==> src/rtl/bit_serial_subtractor.sv <==
// Bit-serial unsigned subtractor: computes (A-B) mod 2^WIDTH one bit per clock, LSB first,
// through a three-state IDLE/RUN/FIN controller with a registered result and borrow.
module bit_serial_subtractor #(
  parameter int WIDTH = 4
) (
  input  logic             Clk,
  input  logic             Rst_n,
  input  logic [WIDTH-1:0] A,
  input  logic [WIDTH-1:0] B,
  input  logic             En,
  output logic [WIDTH-1:0] Diff,
  output logic             Borrow,
  output logic             Busy,
  output logic             Done
);

  localparam int CW = $clog2(WIDTH);

  localparam logic [1:0] S_IDLE = 2'd0;
  localparam logic [1:0] S_RUN  = 2'd1;
  localparam logic [1:0] S_FIN  = 2'd2;

  logic [1:0]       r_state;
  logic [WIDTH-1:0] r_a;
  logic [WIDTH-1:0] r_b;
  logic [WIDTH-1:0] r_res;
  logic [CW-1:0]    r_cnt;
  logic             r_br;

  logic             w_d;
  logic             w_br_nxt;
  logic [WIDTH-1:0] w_res_nxt;
  logic             w_last;

  // One full-subtractor cell; the new difference bit enters at the MSB so that
  // after WIDTH shifts the result register holds the word in natural order.
  assign w_d       = r_a[0] ^ r_b[0] ^ r_br;
  assign w_br_nxt  = (~r_a[0] & r_b[0]) | (~(r_a[0] ^ r_b[0]) & r_br);
  assign w_res_nxt = {w_d, r_res[WIDTH-1:1]};
  assign w_last    = (r_cnt == CW'(WIDTH - 1));

  always_ff @(posedge Clk or negedge Rst_n) begin
    if (!Rst_n) begin
      r_state <= S_IDLE;
      r_a     <= '0;
      r_b     <= '0;
      r_res   <= '0;
      r_cnt   <= '0;
      r_br    <= 1'b0;
      Diff    <= '0;
      Borrow  <= 1'b0;
    end else begin
      case (r_state)
        S_IDLE: begin
          if (En) begin
            r_a     <= A;
            r_b     <= B;
            r_res   <= '0;
            r_cnt   <= '0;
            r_br    <= 1'b0;
            r_state <= S_RUN;
          end
        end
        S_RUN: begin
          r_a   <= r_a >> 1;
          r_b   <= r_b >> 1;
          r_res <= w_res_nxt;
          r_br  <= w_br_nxt;
          r_cnt <= r_cnt + CW'(1);
          // The final bit is folded in directly so Diff/Borrow update on the last RUN edge.
          if (w_last) begin
            Diff    <= w_res_nxt;
            Borrow  <= w_br_nxt;
            r_state <= S_FIN;
          end
        end
        S_FIN:   r_state <= S_IDLE;
        default: r_state <= S_IDLE;
      endcase
    end
  end

  assign Busy = (r_state == S_RUN) || (r_state == S_FIN);
  assign Done = (r_state == S_FIN);

endmodule
==> config.mk <==
export PLATFORM = asap7
export DESIGN_NAME = bit_serial_subtractor
export DESIGN_NICKNAME = d
export VERILOG_FILES = /design/src/rtl/bit_serial_subtractor.sv
export SDC_FILE = /design/constraint.sdc
export NUM_CORES = 1
export LEC_CHECK = 0
export BUFFER_PORTS_ARGS = -buffer_cell BUFx2_ASAP7_75t_R
export CAP_MARGIN = 20
export CORE_MARGIN = 1.5
export CORE_UTILIZATION = 45
export CORNER = TC
export DETAILED_ROUTE_END_ITERATION = 12
export PLACE_DENSITY = 0.68
export RECOVER_POWER = 100
export SLEW_MARGIN = 20
export SYNTH_ARGS = -nofsm -noshare
export SYNTH_HDL_FRONTEND = slang
export SYNTH_SLANG_ARGS = --single-unit
==> constraint.sdc <==
# times in ps, capacitances in fF
create_clock -name Clk -period 195 [get_ports Clk]
set_clock_uncertainty 15 [all_clocks]
set_input_delay 19.5 -clock Clk [delete_from_list [all_inputs] [get_ports Clk]]
set_output_delay 19.5 -clock Clk [all_outputs]
set_load 0.5 [all_outputs]
==> asap7_excerpts/config.mk <==
# Some lines of asap7/config.mk
# A value set with ?= is a default, which the design's own settings replace.
export DONT_USE_CELLS          = *x1p*_ASAP7* *xp*_ASAP7*
export DONT_USE_CELLS          += SDF* ICG*
export IO_PLACER_H             ?= M4
export IO_PLACER_V             ?= M5
export MIN_ROUTING_LAYER       ?= M2
export MIN_CLK_ROUTING_LAYER   ?= M4
export MAX_ROUTING_LAYER       ?= M7
==> asap7_excerpts/tech.lef <==
# Some lines of asap7/lef/asap7_tech_1x_201209.lef
LAYER M2
  TYPE ROUTING ;
  DIRECTION HORIZONTAL ;
  WIDTH 0.018 ;
  PITCH 0.045 0.036 ;
END M2
LAYER M3
  TYPE ROUTING ;
  DIRECTION VERTICAL ;
  PITCH 0.036 ;
  WIDTH 0.018 ;
END M3
LAYER M4
  TYPE ROUTING ;
  DIRECTION HORIZONTAL ;
  PITCH 0.048 ;
  WIDTH 0.024 ;
END M4
LAYER M5
  TYPE ROUTING ;
  DIRECTION VERTICAL ;
  PITCH 0.048 ;
  WIDTH 0.024 ;
END M5
LAYER M6
  TYPE ROUTING ;
  DIRECTION HORIZONTAL ;
  PITCH 0.064 ;
  WIDTH 0.032 ;
END M6
LAYER M7
  TYPE ROUTING ;
  DIRECTION VERTICAL ;
  PITCH 0.064 ;
  WIDTH 0.032 ;
  TYPE ROUTING ;
  DIRECTION VERTICAL ;
END M7
# Some lines of asap7/lef/asap7sc7p5t_28_R_1x_220121a.lef
SITE asap7sc7p5t
  CLASS CORE ;
  SIZE 0.054 BY 0.270 ;
END asap7sc7p5t
==> asap7_excerpts/setRC.tcl <==
# Some lines of asap7/setRC.tcl
# kohm/um and fF/um, for estimates until the routed wires are extracted.
set_layer_rc -layer M2 -resistance 4.62311E-02 -capacitance 1.84542E-01
set_layer_rc -layer M3 -resistance 3.63251E-02 -capacitance 1.53955E-01
set_layer_rc -layer M4 -resistance 2.03083E-02 -capacitance 1.89434E-01
set_layer_rc -layer M5 -resistance 1.93005E-02 -capacitance 1.71593E-01
set_layer_rc -layer M6 -resistance 1.18619E-02 -capacitance 1.76146E-01
set_layer_rc -layer M7 -resistance 1.25311E-02 -capacitance 1.47030E-01
set_wire_rc -signal -resistance 3.23151E-02 -capacitance 1.73323E-01
set_wire_rc -clock -resistance 5.13971E-02 -capacitance 1.44549E-01
==> asap7_excerpts/cells.lib <==
/* Parts of the Liberty data used for synthesis and timing (excerpt, values as in the source).
   Cells: for some kinds of gate, the type with the most total area after synthesis of the first
   run. Some cells of the worst setup path after synthesis of the first run are included. Some of
   that path's arcs have their delay table, in full. Where several tables fit an arc's edges, the
   slowest sets its delay; tables that set no delay on this path are left out. Further tables are
   examples, with their first few index points only. All files have the units and conditions of the
   first. Everything else is left out. */
/* asap7/lib/NLDM/asap7sc7p5t_AO_RVT_TT_nldm_211120.lib.gz */
library (asap7sc7p5t_AO_RVT_TT_nldm_211120) {
  delay_model : table_lookup;
  capacitive_load_unit (1,ff);
  leakage_power_unit : "1pW";
  time_unit : "1ps";
  voltage_unit : "1V";
  input_threshold_pct_fall : 50;
  input_threshold_pct_rise : 50;
  nom_temperature : 25;
  nom_voltage : 0.7;
  output_threshold_pct_fall : 50;
  output_threshold_pct_rise : 50;
  slew_lower_threshold_pct_fall : 10;
  slew_lower_threshold_pct_rise : 10;
  slew_upper_threshold_pct_fall : 90;
  slew_upper_threshold_pct_rise : 90;
  operating_conditions (PVT_0P7V_25C) {
    process : 1;
    temperature : 25;
    voltage : 0.7;
  }
  lu_table_template (delay_template_7x7_x1) {
    variable_1 : input_net_transition;
    variable_2 : total_output_net_capacitance;
  }
  power_lut_template (power_template_7x7_x1) {
    variable_1 : input_transition_time;
    variable_2 : total_output_net_capacitance;
  }
  cell (AO21x2_ASAP7_75t_R) {
    area : 0.10206;
    pin (Y) {
      direction : output;
      function : "(A1 * A2) + (B)";
      timing () {
        related_pin : "B";
        timing_sense : positive_unate;
        timing_type : combinational;
        when : "(!A1 * A2)";
        cell_rise (delay_template_7x7_x1) {
          index_1 ("5, 10, 20, 40, 80, 160, 320");
          index_2 ("1.44, 2.88, 5.76, 11.52, 23.04, 46.08, 92.16");
          values ( \
            "15.6328, 18.9114, 24.8906, 36.4369, 59.3044, 104.916, 196.065", \
            "17.4474, 20.7418, 26.7015, 38.2107, 61.1493, 106.752, 197.889", \
            "20.6927, 23.9607, 29.9539, 41.5236, 64.4069, 110.035, 201.192", \
            "25.7721, 29.0122, 35.1681, 46.7278, 69.6303, 115.288, 206.426", \
            "32.6044, 36.0854, 42.1554, 53.7693, 76.815, 122.396, 213.526", \
            "41.605, 45.3627, 51.5856, 63.1861, 86.0922, 131.777, 223.035", \
            "52.6921, 56.9721, 63.6187, 75.3216, 98.082, 143.785, 235.046" \
          );
        }
      }
    }
    pin (A1) {
      direction : input;
      capacitance : 0.556339;
    }
    pin (A2) {
      direction : input;
      capacitance : 0.5718;
    }
    pin (B) {
      direction : input;
      capacitance : 0.572446;
    }
  }
  cell (AOI221x1_ASAP7_75t_R) {
    area : 0.20412;
    leakage_power () {
      value : 109.734;
    }
    pin (Y) {
      direction : output;
      function : "(!A1 * !B1 * !C) + (!A1 * !B2 * !C) + (!A2 * !B1 * !C) + (!A2 * !B2 * !C)";
      internal_power () {
        related_pin : "C";
        when : "(!A1 * !A2 * !B1 * !B2)";
        rise_power (power_template_7x7_x1) {
          index_1 ("5, 10");
          index_2 ("0.72, 1.44");
          values ( \
            "0.208622, 0.211738", \
            "0.204105, 0.205653" \
          );
        }
      }
    }
    pin (A1) {
      direction : input;
      capacitance : 0.882277;
    }
    pin (A2) {
      direction : input;
      capacitance : 0.835462;
    }
    pin (B1) {
      direction : input;
      capacitance : 0.88196;
    }
    pin (B2) {
      direction : input;
      capacitance : 0.841105;
    }
    pin (C) {
      direction : input;
      capacitance : 0.869254;
    }
  }
}
/* asap7/lib/NLDM/asap7sc7p5t_INVBUF_RVT_TT_nldm_220122.lib.gz */
library (asap7sc7p5t_INVBUF_RVT_TT_nldm_211120) {
  lu_table_template (delay_template_7x7_x1) {
    variable_1 : input_net_transition;
    variable_2 : total_output_net_capacitance;
  }
  cell (INVx1_ASAP7_75t_R) {
    area : 0.04374;
    leakage_power () {
      value : 51.1588;
    }
    pin (Y) {
      direction : output;
      function : "!A";
      timing () {
        related_pin : "A";
        timing_sense : negative_unate;
        timing_type : combinational;
        cell_rise (delay_template_7x7_x1) {
          index_1 ("5, 10, 20, 40, 80, 160, 320");
          index_2 ("0.72, 1.44, 2.88, 5.76, 11.52, 23.04, 46.08");
          values ( \
            "6.90715, 9.84125, 15.5755, 26.9756, 49.6911, 95.0852, 185.841", \
            "8.69936, 11.6159, 17.3129, 28.738, 51.4415, 96.774, 187.526", \
            "11.5932, 15.2686, 21.1646, 32.4575, 55.0418, 100.506, 191.151", \
            "15.6899, 20.6986, 28.2361, 39.9619, 62.513, 107.798, 198.791", \
            "21.0838, 28.1233, 38.7407, 54.3196, 77.9532, 123.03, 213.516", \
            "28.5652, 38.3047, 53.061, 74.7708, 106.1, 154.007, 243.749", \
            "38.8422, 52.0426, 72.259, 102.852, 146.785, 210.057, 305.864" \
          );
        }
      }
    }
    pin (A) {
      direction : input;
      capacitance : 0.619928;
    }
  }
}
/* asap7/lib/NLDM/asap7sc7p5t_SEQ_RVT_TT_nldm_220123.lib */
library (asap7sc7p5t_SEQ_RVT_TT_nldm_220123) {
  power_lut_template (passive_power_template_7x1) {
    variable_1 : input_transition_time;
  }
  cell (DFFASRHQNx1_ASAP7_75t_R) {
    area : 0.37908;
    leakage_power () {
      value : 288.555;
    }
    pin (QN) {
      direction : output;
      function : "IQN";
    }
    pin (CLK) {
      direction : input;
      capacitance : 0.462899;
      internal_power () {
        when : "(!D * !RESETN * !SETN * !QN)";
        rise_power (passive_power_template_7x1) {
          index_1 ("5, 10");
          values ( \
            "0.267014, 0.264108" \
          );
        }
      }
    }
    pin (D) {
      direction : input;
      capacitance : 0.561679;
    }
    pin (RESETN) {
      direction : input;
      capacitance : 0.73979;
    }
    pin (SETN) {
      direction : input;
      capacitance : 1.07945;
    }
    ff (IQN,IQNN) {
      clear : "!SETN";
      clocked_on : "CLK";
      next_state : "!D";
      preset : "!RESETN";
    }
  }
}
### Word-level counts from Yosys, hierarchy flattened

Cells that the tools add are included.

* register bits: 22
* input port bits: 11
* output and inout port bits: 7
* word-level logic and storage cells: 40

* $add $sub $neg: 1
* eq/ne operators: 5
* multiplexer cells: 13
* bitwise logic cells: 7
* reduce and logical (&&, ||, !) cells: 6

Operator list (number)
* $pmux W4 S2: 3
* $mux W4: 3
* $pmux W2 S2: 2
* $mux W2: 3
* $reduce_and A2 Y1: 3
* $eq A2 B2 Y1 const B: 2
* $ne A2 B2 Y1 const B: 2
* $add A2 B1 Y2 const B: 1
* $and A1 B1 Y1: 2
* $eq A2 B1 Y1 const B: 1
* $logic_not A2 Y1: 1
* $not A1 Y1: 2
* $pmux W1 S2: 1
* $reduce_bool A2 Y1: 1
* $xor A1 B1 Y1: 2
* $logic_or A1 B1 Y1: 1
* $mux W1: 1
* $or A1 B1 Y1: 1

### Logic depth before layout (Yosys ltp)

Gate-level depths: netlist of the first run.

* depth in word-level cells: 5
* depth in mapped cells: 4
* mapped depth without buffers: 4

### Worst setup path before layout of the first run

Ideal clock, no wire load.

* path type: register -> register
* start point: register r_b[0]
* end point: register Diff[3]
* library setup time: 18.8 ps
* arrival time: 178.4 ps
* required time: 161.2 ps
* setup slack: -17.1 ps
* cell stages (with the launch flop): 5
* path buffers: 0
* period minus slack after synthesis: 212.1 ps
* cells stage by stage: DFFASRHQNx1 INVx1 FAx1 AND4x1 AO21x2

* cells in the longest elaborated chain, start to end: 2

RTL lines
* start: declaration: RTL line 25 `logic [WIDTH-1:0] r_b;`
* start signal: assignment: RTL line 66 `r_b <= r_b >> 1;`
* $xor A1 B1 Y1 (2 in a row): RTL line 37 `assign w_d = r_a[0] ^ r_b[0] ^ r_br;`
* named net w_d: RTL line 30 `logic w_d;`
* end signal: assignment: RTL line 72 `Diff <= w_res_nxt;`
* end: declaration: RTL line 11 `output logic [WIDTH-1:0] Diff,`

The timed path passes the listed nets, and every way through them passes these cells.
A chain may end at the register's enable or synchronous reset.

### Worst setup path after layout of the first run

* start point: register r_state[1]
* end point: output Busy

* cells in the longest elaborated chain, start to end: 2
* elaborated cells on any way between the ends: 3
* classes of those cells: eq/ne (2); reduce/logical (1)

RTL lines
* start: declaration: RTL line 23 `logic [1:0] r_state;`
* start signal: assignment: RTL line 44 `r_state <= S_IDLE;`
* start signal: assignment: RTL line 61 `r_state <= S_RUN;`
* start signal: assignment: RTL line 74 `r_state <= S_FIN;`
* $eq A2 B1 Y1 or $eq A2 B2 Y1 (tied branches): RTL line 83 `assign Busy = (r_state == S_RUN) || (r_state == S_FIN);`
* $logic_or A1 B1 Y1 *: RTL line 83
* end: declaration: RTL line 13 `output logic Busy,`

Every way passes the cells marked *; elsewhere a longest branch is shown, timed or not.

### Use of the excerpt's cells after synthesis of the first run

Cells by type
* DFFASRHQNx1: number 21, area 7.961 sq um
* AOI221x1: number 6, area 1.225 sq um
* INVx1: number 20, area 0.875 sq um
* AO21x2: number 1, area 0.102 sq um
* types not in the excerpt (21): number 44, area 4.622 sq um
* total: number 92, area 14.784 sq um

### Worst setup path after synthesis of the first run, arc by arc

Ideal clock, no wire load.

* path type: register -> register
* clock arrival at the launching flip-flop: 0.0 ps

Arc by arc
* DFFASRHQNx1: timing arc CLK to QN, edge in and out rise to fall, input slew 0.0 ps, fanout 2, load 1.46 fF, arc delay 56.5 ps
* INVx1: timing arc A to Y, edge in and out fall to rise, input slew 27.9 ps, fanout 1, load 2.00 fF, arc delay 19.9 ps
* FAx1: timing arc B to CON, edge in and out rise to fall, input slew 24.3 ps, fanout 2, load 1.61 fF, arc delay 27.1 ps
* FAx1: timing arc CON to SN, edge in and out fall to rise, input slew 36.0 ps, fanout 2, load 1.01 fF, arc delay 22.9 ps
* AND4x1: timing arc C to Y, edge in and out rise to rise, input slew 46.1 ps, fanout 1, load 0.57 fF, arc delay 35.2 ps
* AO21x2: timing arc B to Y, edge in and out rise to rise, input slew 13.9 ps, fanout 1, load 0.56 fF, arc delay 16.7 ps

* arrival time: 178.4 ps
* required time: 161.2 ps
* setup slack: -17.1 ps

==> impl_metrics.env, run 1 <==
export IMPL_switching_power_mw=0.254
export IMPL_fp_coreArea_um2=30.6
export IMPL_period_needed_ps=240
export IMPL_dr_wl_m3_um=147
export IMPL_yosys_cell_count_top_type="DFFASRHQNx1"
export IMPL_grt_usage_pct=4.73
export IMPL_hpwl_um=202
export IMPL_grt_max_degree=22
export IMPL_vias=1137
export IMPL_crit_path_start_kind="register"
export IMPL_fin_cells=205
export IMPL_place_inst=177
export IMPL_async_reset_ff_share_pct=100
export IMPL_crit_path_cell_trace="INVx1 > AND2x2 > OR2x2 > BUFx3"
export IMPL_ant_nets=0
export IMPL_whs_ps=5.59
export IMPL_post_place_ws_ps=-21.4
export IMPL_first_pass_iters=3
export IMPL_power_density_mw_per_mm2=32900
export IMPL_p_total_mw=0.699
export IMPL_slew_headroom_pct=70.9
export IMPL_yosysTopAreaCellShare_pct=53.8
export IMPL_hold_path_class="input port to register"
export IMPL_placementRows=20
export IMPL_synth_common_cells="DFFASRHQNx1, INVx1, AND3x1"
export IMPL_grt_overflow=0
export IMPL_area_growth_pct=43.8
export IMPL_ys_top_cells_by_area="DFFASRHQNx1, AOI221x1, INVx1"
export IMPL_p_int_mw=0.445
export IMPL_max_freq_ghz=4.17
export IMPL_netSwitchingFraction_pct=36.3
export IMPL_n_antenna_cell=0
export IMPL_crit_fanout=4
export IMPL_maxCapViolations=0
export IMPL_cts_buffers_inserted=3
export IMPL_fin_ws_ps=-44.6
export IMPL_routed_wl_m4_um=20
export IMPL_cp_slowest_cell="DFFASRHQNx1"
export IMPL_root_buffer="BUFx2"
export IMPL_grt_pass1_vias=1042
export IMPL_htreeDepth=1
export IMPL_maxSlewViolCount=0
export IMPL_totalWireLength_um=287
export IMPL_setup_viol=23
export IMPL_viasPerCell=5.55
export IMPL_num_io_pins=18
export IMPL_routabilityCongestion=0.472
export IMPL_crit_path_end_kind="output pin"
export IMPL_synth_avg_cell_area_um2=0.161
export IMPL_fp_dieW_um=8.73
export IMPL_multi_input_area_um2=5.50
export IMPL_irDropWorstVdd_uv=17900
export IMPL_drt_iter0_markers=20
export IMPL_critical_path_class="register to output pin"
export IMPL_grt_pass1_wl_um=478
export IMPL_synthCells=92
export IMPL_final_util_pct=69.4
export IMPL_rsz0062_at_grt="yes"
export IMPL_final_nets=178
export IMPL_seqCellArea_um2=7.96
export IMPL_drive_gt1_share_pct=41.8
export IMPL_wl_per_cell_um=1.40
export IMPL_clk_pin_slew_ps=35
export IMPL_initial_core_util_pct=48.3
export IMPL_synth_seq_cells=21
export IMPL_p_leak_nw=14.3
export IMPL_die_area_um2=76.2
export IMPL_clkLatencyLatePin_ps=47
export IMPL_die_y_um=8.73
export IMPL_critPathTopFamily="flip-flops"
export IMPL_wl_m2_um=109
export IMPL_cts_sinks=21
export IMPL_yosys_warnings=1
export IMPL_tightest_slew_ps=93.1
export IMPL_status="complete, but fails checks"
export IMPL_cpPeakStageDelay_ps=77
export IMPL_finalHoldViolations=0
export IMPL_failed_checks="setup timing"
export IMPL_p_clk_share_pct=8.4
export IMPL_fillCellCount=165
export IMPL_yosysSeqAreaShare_pct=53.8
export IMPL_cts_tree="done"
export IMPL_pwr_share_seq_pct=36.6
export IMPL_synth_cell_types=25
export IMPL_port_buffers=17
export IMPL_clockBufferDepth=2
export IMPL_drc=0
export IMPL_worstPathRequired_ps=161
export IMPL_synth_top_area_cell="DFFASRHQNx1"
export IMPL_synth_area_um2=14.8
export IMPL_cp_buffers_inverters=2
export IMPL_period_share_pct=123
export IMPL_crit_arrival_ps=205
export IMPL_p_comb_share_pct=55.0
export IMPL_synthFlopType="DFFASRHQNx1"
[power by group through the flow]
stage | Combinational [mW] | Sequential (mW) | Clock [mW]
5_1_grt | 0.403 | 0.259 | 0.0641
3_5_place_dp | 0.316 | 0.262 | 0
3_3_place_gp | 0.313 | 0.260 | 0
6_report | 0.385 | 0.256 | 0.0586
2_1_floorplan | 0.229 | 0.263 | 0
4_1_cts | 0.362 | 0.255 | 0.0601
[sequential cells by signal (all words and copies together), names as in the netlist]
signal   count
r_a          4
r_res        3
Borrow       1
r_state      2
Diff         4
r_b          4
r_cnt        2
r_br         1
[stage by stage]
stage	setup TNS (ps)	cell area [um2]
2_1_floorplan	-53.3	15.8
3_3_place_gp	-63.6	18.8
3_5_place_dp	-83.9	18.8
4_1_cts	-302	20.9
5_1_grt	-431	21.3
6_report	-308	21.3
[layout make-up]
type	instances	share of cell area (%)
multi-input combinational	45	25.9
inverter	21	4.46
tie	21	4.32
sequential	21	37.4
clock buffer	4	1.37
timing repair buffer	53	21.1
tap	40	5.49
[worst paths after layout]
path	from	endpoint	slack, ps	cells after the start
hold / removal	En	r_res[3]	6	4
setup / recovery	r_state[1]	Busy	-45	4
min in group asynchronous	Rst_n	Borrow	9	4
max in group asynchronous	Rst_n	r_b[3]	128	4
hold reg to reg	Diff[1]	Diff[1]	40	1
setup reg to reg	r_br	Diff[3]	-23	4
[logic make-up (layout without fill, tap and decap cells)]
family	count (synthesis)	after routing	share of synthesized area, %
AOI/OAI and AO/OA	22	22	21.2
adders and majority gates	1	1	1.38
buffers and inverters	25	78	9.07
DFF	21	21	53.8
other	1	21	0.296
and+or+nand+nor	22	22	14.2
[layer usage]
metal | global-route usage [%] | share of wire, % | vias to the layer above
M3 | 9.39 | 51 | 63
M6 | 0 | 0 | 0
M7 | 0 | 0 | -
M5 | 1.66 | 3.1 | 0
M1 | - | - | 437
M2 | 10.7 | 38 | 626
M4 | 1.27 | 7.0 | 11
[cells in the final DEF, fill, tap and decap left out, types with 2 or more instances in the layout]
cell	instances
BUFx2	35
DFFASRHQNx1	21
TIEHIx1	21
INVx1	19
BUFx3	17
AND3x1	7
AOI221x1	6
AND4x1	5
BUFx6f	5
AOI21x1	4
OAI22x1	3
AO32x1	3
INVx2	2
AND2x4	2
OR2x2	2
OA21x2	2
NOR2x1	2
[worst reg2reg max path, delay by kind of cell (launching register included)]
family | cells | stage delay (ps)
AO/OA/AOI/OAI | 1 | 17
adder cells (fa/ha/maj) | 1 | 50
buffers and inverters | 1 | 18
flip-flops | 1 | 66
AND/OR/NAND/NOR | 1 | 37
[repair_timing]
action	in CTS	in global routing
hold endpoints to repair	33	0
cloned	2	0
endpoints found under the setup margin	19	23
resized for setup	6	3
pin swaps	19	4
hold buffers	14	0
setup buffers	5	4
Power figures use the tool's default switching activity.
==> run 2, diff against run 1 <==
CORE_UTILIZATION = 50   (was 45)
PLACE_DENSITY = 0.74   (was 0.68)
==> impl_metrics.env, run 2 (synthesis gave the netlist of run 1 again) <==
export IMPL_die_y_um=8.44
export IMPL_setup_viol=23
export IMPL_slew_headroom_pct=71.2
export IMPL_fillCellCount=124
export IMPL_cts_buffers_inserted=3
export IMPL_grt_max_degree=22
export IMPL_period_share_pct=123
export IMPL_hp_start="En"
export IMPL_top_regs="Diff: 4 flops, r_a: 4 flops, r_b: 4 flops"
export IMPL_power_density_mw_per_mm2=32700
export IMPL_p_total_mw=0.697
export IMPL_post_place_ws_ps=-24.1
export IMPL_first_pass_iters=2
export IMPL_p_leak_nw=14.4
export IMPL_drc=0
export IMPL_rr_endpoint="Diff[3]"
export IMPL_failed_checks="setup timing"
export IMPL_drt_iter0_markers=37
export IMPL_irDropWorstVdd_uv=13600
export IMPL_maxCapViolations=0
export IMPL_drive_gt1_share_pct=42.8
export IMPL_wl_per_cell_um=1.47
export IMPL_crit_path_end_kind="output pin"
export IMPL_hpwl_um=206
export IMPL_critPathLaunch="r_state[1]"
export IMPL_cts_tree="done"
export IMPL_die_area_um2=71.2
export IMPL_r2r_cells=4
export IMPL_min_delay_path_depth=4
export IMPL_initial_core_util_pct=53.4
export IMPL_fp_dieW_um=8.44
export IMPL_whs_ps=8.07
export IMPL_placementRows=19
export IMPL_viasPerCell=5.80
export IMPL_grt_pass1_vias=1086
export IMPL_ant_nets=0
export IMPL_crit_arrival_ps=205
export IMPL_rsz0062_at_grt="yes"
export IMPL_fp_coreArea_um2=27.7
export IMPL_hold_path_class="input port to register"
export IMPL_grt_pass1_wl_um=504
export IMPL_critical_path_class="register to output pin"
export IMPL_grt_overflow=0
export IMPL_clk_pin_slew_ps=35
export IMPL_grt_usage_pct=5.46
export IMPL_vias=1184
export IMPL_period_needed_ps=240
export IMPL_crit_path_start_kind="register"
export IMPL_crit_fanout=4
export IMPL_clkLatencyLatePin_ps=47
export IMPL_mostFrequentLayoutCells="BUFx2, DFFASRHQNx1, TIEHIx1, INVx1, BUFx3"
export IMPL_max_freq_ghz=4.17
export IMPL_area_growth_pct=44.1
export IMPL_fin_ws_ps=-44.5
export IMPL_tightest_slew_ps=92.2
export IMPL_clockBufferDepth=2
export IMPL_port_buffers=17
export IMPL_root_buffer="BUFx2"
export IMPL_totalWireLength_um=299
export IMPL_hold_end="r_res[3]"
export IMPL_final_common_cell="BUFx2"
export IMPL_fin_setup_tns_ps=-330
export IMPL_routabilityCongestion=0.469
export IMPL_cts_sinks=21
export IMPL_htreeDepth=1
export IMPL_rrSetupSlack_ps=-22
export IMPL_finalHoldViolations=0
export IMPL_maxSlewViolCount=0
export IMPL_num_io_pins=18
export IMPL_final_nets=179
export IMPL_reg2reg_from="r_b[0]"
export IMPL_status="complete, but fails checks"
export IMPL_n_antenna_cell=0
export IMPL_worstPathRequired_ps=161
-- run 2: layer usage --
layer | vias up | wire length (um) | GRT usage [%]
M4 | 14 | 32 | 1.54
M7 | - | 0 | 0
M6 | 0 | 0 | 0
M2 | 638 | 102 | 12.5
M1 | 439 | - | -
M3 | 93 | 151 | 10.9
M5 | 0 | 12 | 1.74
-- run 2: area by class of cell --
cell class | instances | area (um2) | area share [%]
sequential | 21 | 7.96 | 37.4
multi-input combinational | 45 | 5.55 | 26.1
timing repair buffer | 54 | 4.52 | 21.2
tap | 38 | 1.11 | 5.20
inverter | 21 | 0.948 | 4.45
tie | 21 | 0.919 | 4.31
clock buffer | 4 | 0.292 | 1.37
-- run 2: worst max path at each step --
stage               cells after the start  slack [ps]      end
floorplan                               4         -17  Diff[3]
global placement                        4         -18  Diff[3]
detailed placement                      4         -24  Diff[3]
CTS                                     4         -45     Busy
global route                            4         -53     Busy
finish                                  4         -45     Busy
-- run 2: through the flow --
step           util [%]  instance area [um2]  cells
2_1_floorplan         -                 15.8    112
3_3_place_gp       67.4                 18.7    174
3_5_place_dp       67.4                 18.7    174
4_1_cts            75.8                 21.0    201
5_1_grt            76.9                 21.3    204
6_report           76.9                 21.3    204
-- run 2: timing repair --
action | 4_1_cts | 5_1_grt
hold buffers | 14 | 0
resized for setup | 6 | 1
cloned | 1 | 1
endpoints found under the setup margin | 20 | 23
hold endpoints to repair | 33 | 0
setup buffers | 8 | 3
pin swaps | 17 | 4
-- run 2: worst max-delay path: stages (launching register included) --
cell,delay (ps)
DFFASRHQNx1,78
INVx1,18
AND2x2,24
OR2x2,22
BUFx3,17
-- run 2: report_power, final --
| part | internal (mW) | total, mW | switching, mW |
|---|---|---|---|
| combinational | 0.209 | 0.382 | 0.174 |
| sequential | 0.210 | 0.256 | 0.0463 |
| clock | 0.0210 | 0.0588 | 0.0378 |
| total | 0.439 | 0.697 | 0.258 |
==> run 3, diff against run 2 <==
ABC_AREA = 1   (was unset)
CORE_MARGIN = unset   (was 1.5)
PLACE_DENSITY = 0.73   (was 0.74)
RECOVER_POWER = unset   (was 100)
==> impl_metrics.env, run 3 <==
export IMPL_ant_nets=0
export IMPL_slew_headroom_pct=71.3
export IMPL_die_area_um2=63.0
export IMPL_root_buffer="BUFx2"
export IMPL_p_leak_nw=18.0
export IMPL_max_freq_ghz=4.07
export IMPL_placementRows=21
export IMPL_final_nets=216
export IMPL_yosys_warnings=1
export IMPL_grt_m4_usage_pct=1.72
export IMPL_synthCells=122
export IMPL_drt_iter0_markers=22
export IMPL_synth_compound_area_share_pct=17.0
export IMPL_synth_common_cells="INVx1, DFFASRHQNx1, NAND2x1"
export IMPL_fillCellCount=169
export IMPL_yosysSeqAreaShare_pct=45.1
export IMPL_failed_checks="setup timing"
export IMPL_routabilityCongestion=0.476
export IMPL_crit_arrival_ps=211
export IMPL_viasPerCell=5.09
export IMPL_die_y_um=7.94
export IMPL_synth_seq_cells=21
export IMPL_fin_setup_tns_ps=-530
export IMPL_drc=0
export IMPL_synth_cell_types=21
export IMPL_period_needed_ps=246
export IMPL_critPathLaunch="r_state[0]"
export IMPL_synth_xor_area_share_pct=0
export IMPL_synth_top_area_cell="DFFASRHQNx1"
export IMPL_cts_tree="done"
export IMPL_wl_per_cell_um=1.28
export IMPL_yosys_cell_count_top_type="INVx1"
export IMPL_critical_path_class="register to output pin"
export IMPL_rsz0062_at_grt="yes"
export IMPL_vias=1246
export IMPL_totalWireLength_um=314
export IMPL_initial_core_util_pct=52.9
export IMPL_tightest_slew_ps=91.9
export IMPL_design_area_um2=24.8
export IMPL_rrSetupSlack_ps=-33
export IMPL_synth_avg_cell_area_um2=0.145
export IMPL_n_antenna_cell=0
export IMPL_top_regs="Diff: 4 flops, r_a: 4 flops, r_b: 4 flops"
export IMPL_clk_pin_slew_ps=40
export IMPL_hold_path_class="input port to register"
export IMPL_grt_pass1_wl_um=539
export IMPL_grt_max_degree=22
export IMPL_async_reset_ff_share_pct=100
export IMPL_htreeDepth=1
export IMPL_synthAdderAreaFrac_pct=1.16
export IMPL_synthFlopType="DFFASRHQNx1"
export IMPL_grt_overflow=0
export IMPL_status="complete, but fails checks"
export IMPL_final_common_cell="BUFx2"
export IMPL_period_share_pct=126
export IMPL_irDropWorstVdd_uv=19300
export IMPL_hp_start="A[3]"
export IMPL_cts_buffers_inserted=3
export IMPL_crit_path_end_kind="output pin"
export IMPL_hpwl_um=226
export IMPL_synth_comb_area_leader="simple AND/OR/NAND/NOR gates"
export IMPL_crit_fanout=3
export IMPL_clockBufferDepth=2
export IMPL_drive_gt1_share_pct=38.9
export IMPL_maxCapViolations=0
export IMPL_gr_max_usage_layer="M2"
export IMPL_synthSimpleGateAreaFrac_pct=24.5
export IMPL_port_buffers=17
export IMPL_first_pass_iters=4
export IMPL_num_io_pins=18
export IMPL_fp_dieW_um=7.94
export IMPL_final_util_pct=74.2
export IMPL_dr_wl_m3_um=164
export IMPL_ys_top_cells_by_area="DFFASRHQNx1, NAND2x1, OAI21x1"
export IMPL_grt_util_m2_pct=15.0
export IMPL_fin_ws_ps=-50.7
export IMPL_grt_usage_pct=6.90
export IMPL_mostFrequentLayoutCells="BUFx2, INVx1, DFFASRHQNx1, TIEHIx1, BUFx3"
export IMPL_worstPathRequired_ps=161
export IMPL_cts_sinks=21
export IMPL_clkLatencyLatePin_ps=49
export IMPL_yosysTopAreaCellShare_pct=45.1
export IMPL_finalHoldViolations=0
export IMPL_reg2reg_from="r_state[1]"
export IMPL_synth_area_um2=17.6
export IMPL_wl_m2_um=118
export IMPL_fp_coreArea_um2=33.4
export IMPL_area_growth_pct=40.4
export IMPL_setup_viol=23
export IMPL_place_area_um2=22.3
export IMPL_use_m3_pct=14.4
export IMPL_routed_wl_m4_um=17
export IMPL_power_density_mw_per_mm2=32600
export IMPL_maxSlewViolCount=0
export IMPL_grt_pass1_vias=1242
export IMPL_crit_path_start_kind="register"
[run 3: cell count changes after synthesis, moves of 5 or more]
cell      change
AND3x1        -6
OAI21x1       +9
INVx1         +5
AND4x1        -5
NAND2x1      +19
NOR3x1        +6
AOI221x1      -6
[run 3: worst paths after layout]
check                      cells after the start  endpoint
setup / recovery                               5      Busy
hold / removal                                 5    r_a[3]
setup reg to reg                               7    r_a[0]
hold reg to reg                                1  r_res[1]
max in group asynchronous                      4    r_a[0]
min in group asynchronous                      4  r_res[2]
[run 3: layout make-up]
| cell class | instances | area [um2] | share of cell area, % |
|---|---|---|---|
| clock buffer | 3 | 0.219 | 0.883 |
| clock inverter | 1 | 0.0875 | 0.353 |
| inverter | 27 | 1.46 | 5.89 |
| multi-input combinational | 70 | 7.64 | 30.8 |
| sequential | 21 | 7.96 | 32.1 |
| tap | 42 | 1.22 | 4.94 |
| tie | 21 | 0.919 | 3.71 |
| timing repair buffer | 60 | 5.26 | 21.2 |
[run 3: metal layers]
layer | up-vias | share of wire, %
M1 | 511 | -
M2 | 680 | 38
M3 | 41 | 52
M4 | 14 | 5.4
M5 | 0 | 4.5
M6 | 0 | 0
M7 | - | 0
[run 3: cell families after synthesis]
family,count (synthesis)
AOI/OAI and AO/OA,26
adders and majority gates,1
buffers and inverters,30
DFF,21
other,1
and+or+nand+nor,43
[run 3: timing repair]
item	4_1_cts	5_1_grt
setup endpoints to repair	23	23
setup buffers	2	4
gates resized for setup	12	2
hold buffers	16	0
hold endpoints to repair	32	0
pin swaps	15	5
cloned	1	0
[run 3: where the power goes]
part / internal (mW) / leakage [nW] / switching [mW]
clock: 0.0185 / 0.307 / 0.0429
combinational: 0.250 / 14.2 / 0.255
sequential: 0.199 / 3.46 / 0.0414
[run 3: critical path: stages (launching register included)]
cell and delay, ps:
DFFASRHQNx1 73, BUFx6f 29, INVx8 9, NOR2x2 10
OR2x2 23, BUFx3 17
[run 3: per-stage QoR]
step	hold slack (ps)	std cells	setup slack, ps	total power, mW
after detailed placement	21.5	218	-19.0	0.691
after floorplan	-16.7	142	-24.8	0.571
after CTS	0.392	241	-53.1	0.787
after global placement	21.4	218	-14.1	0.683
after global routing	-0.730	245	-58.3	0.839
final	0.137	245	-50.7	0.806
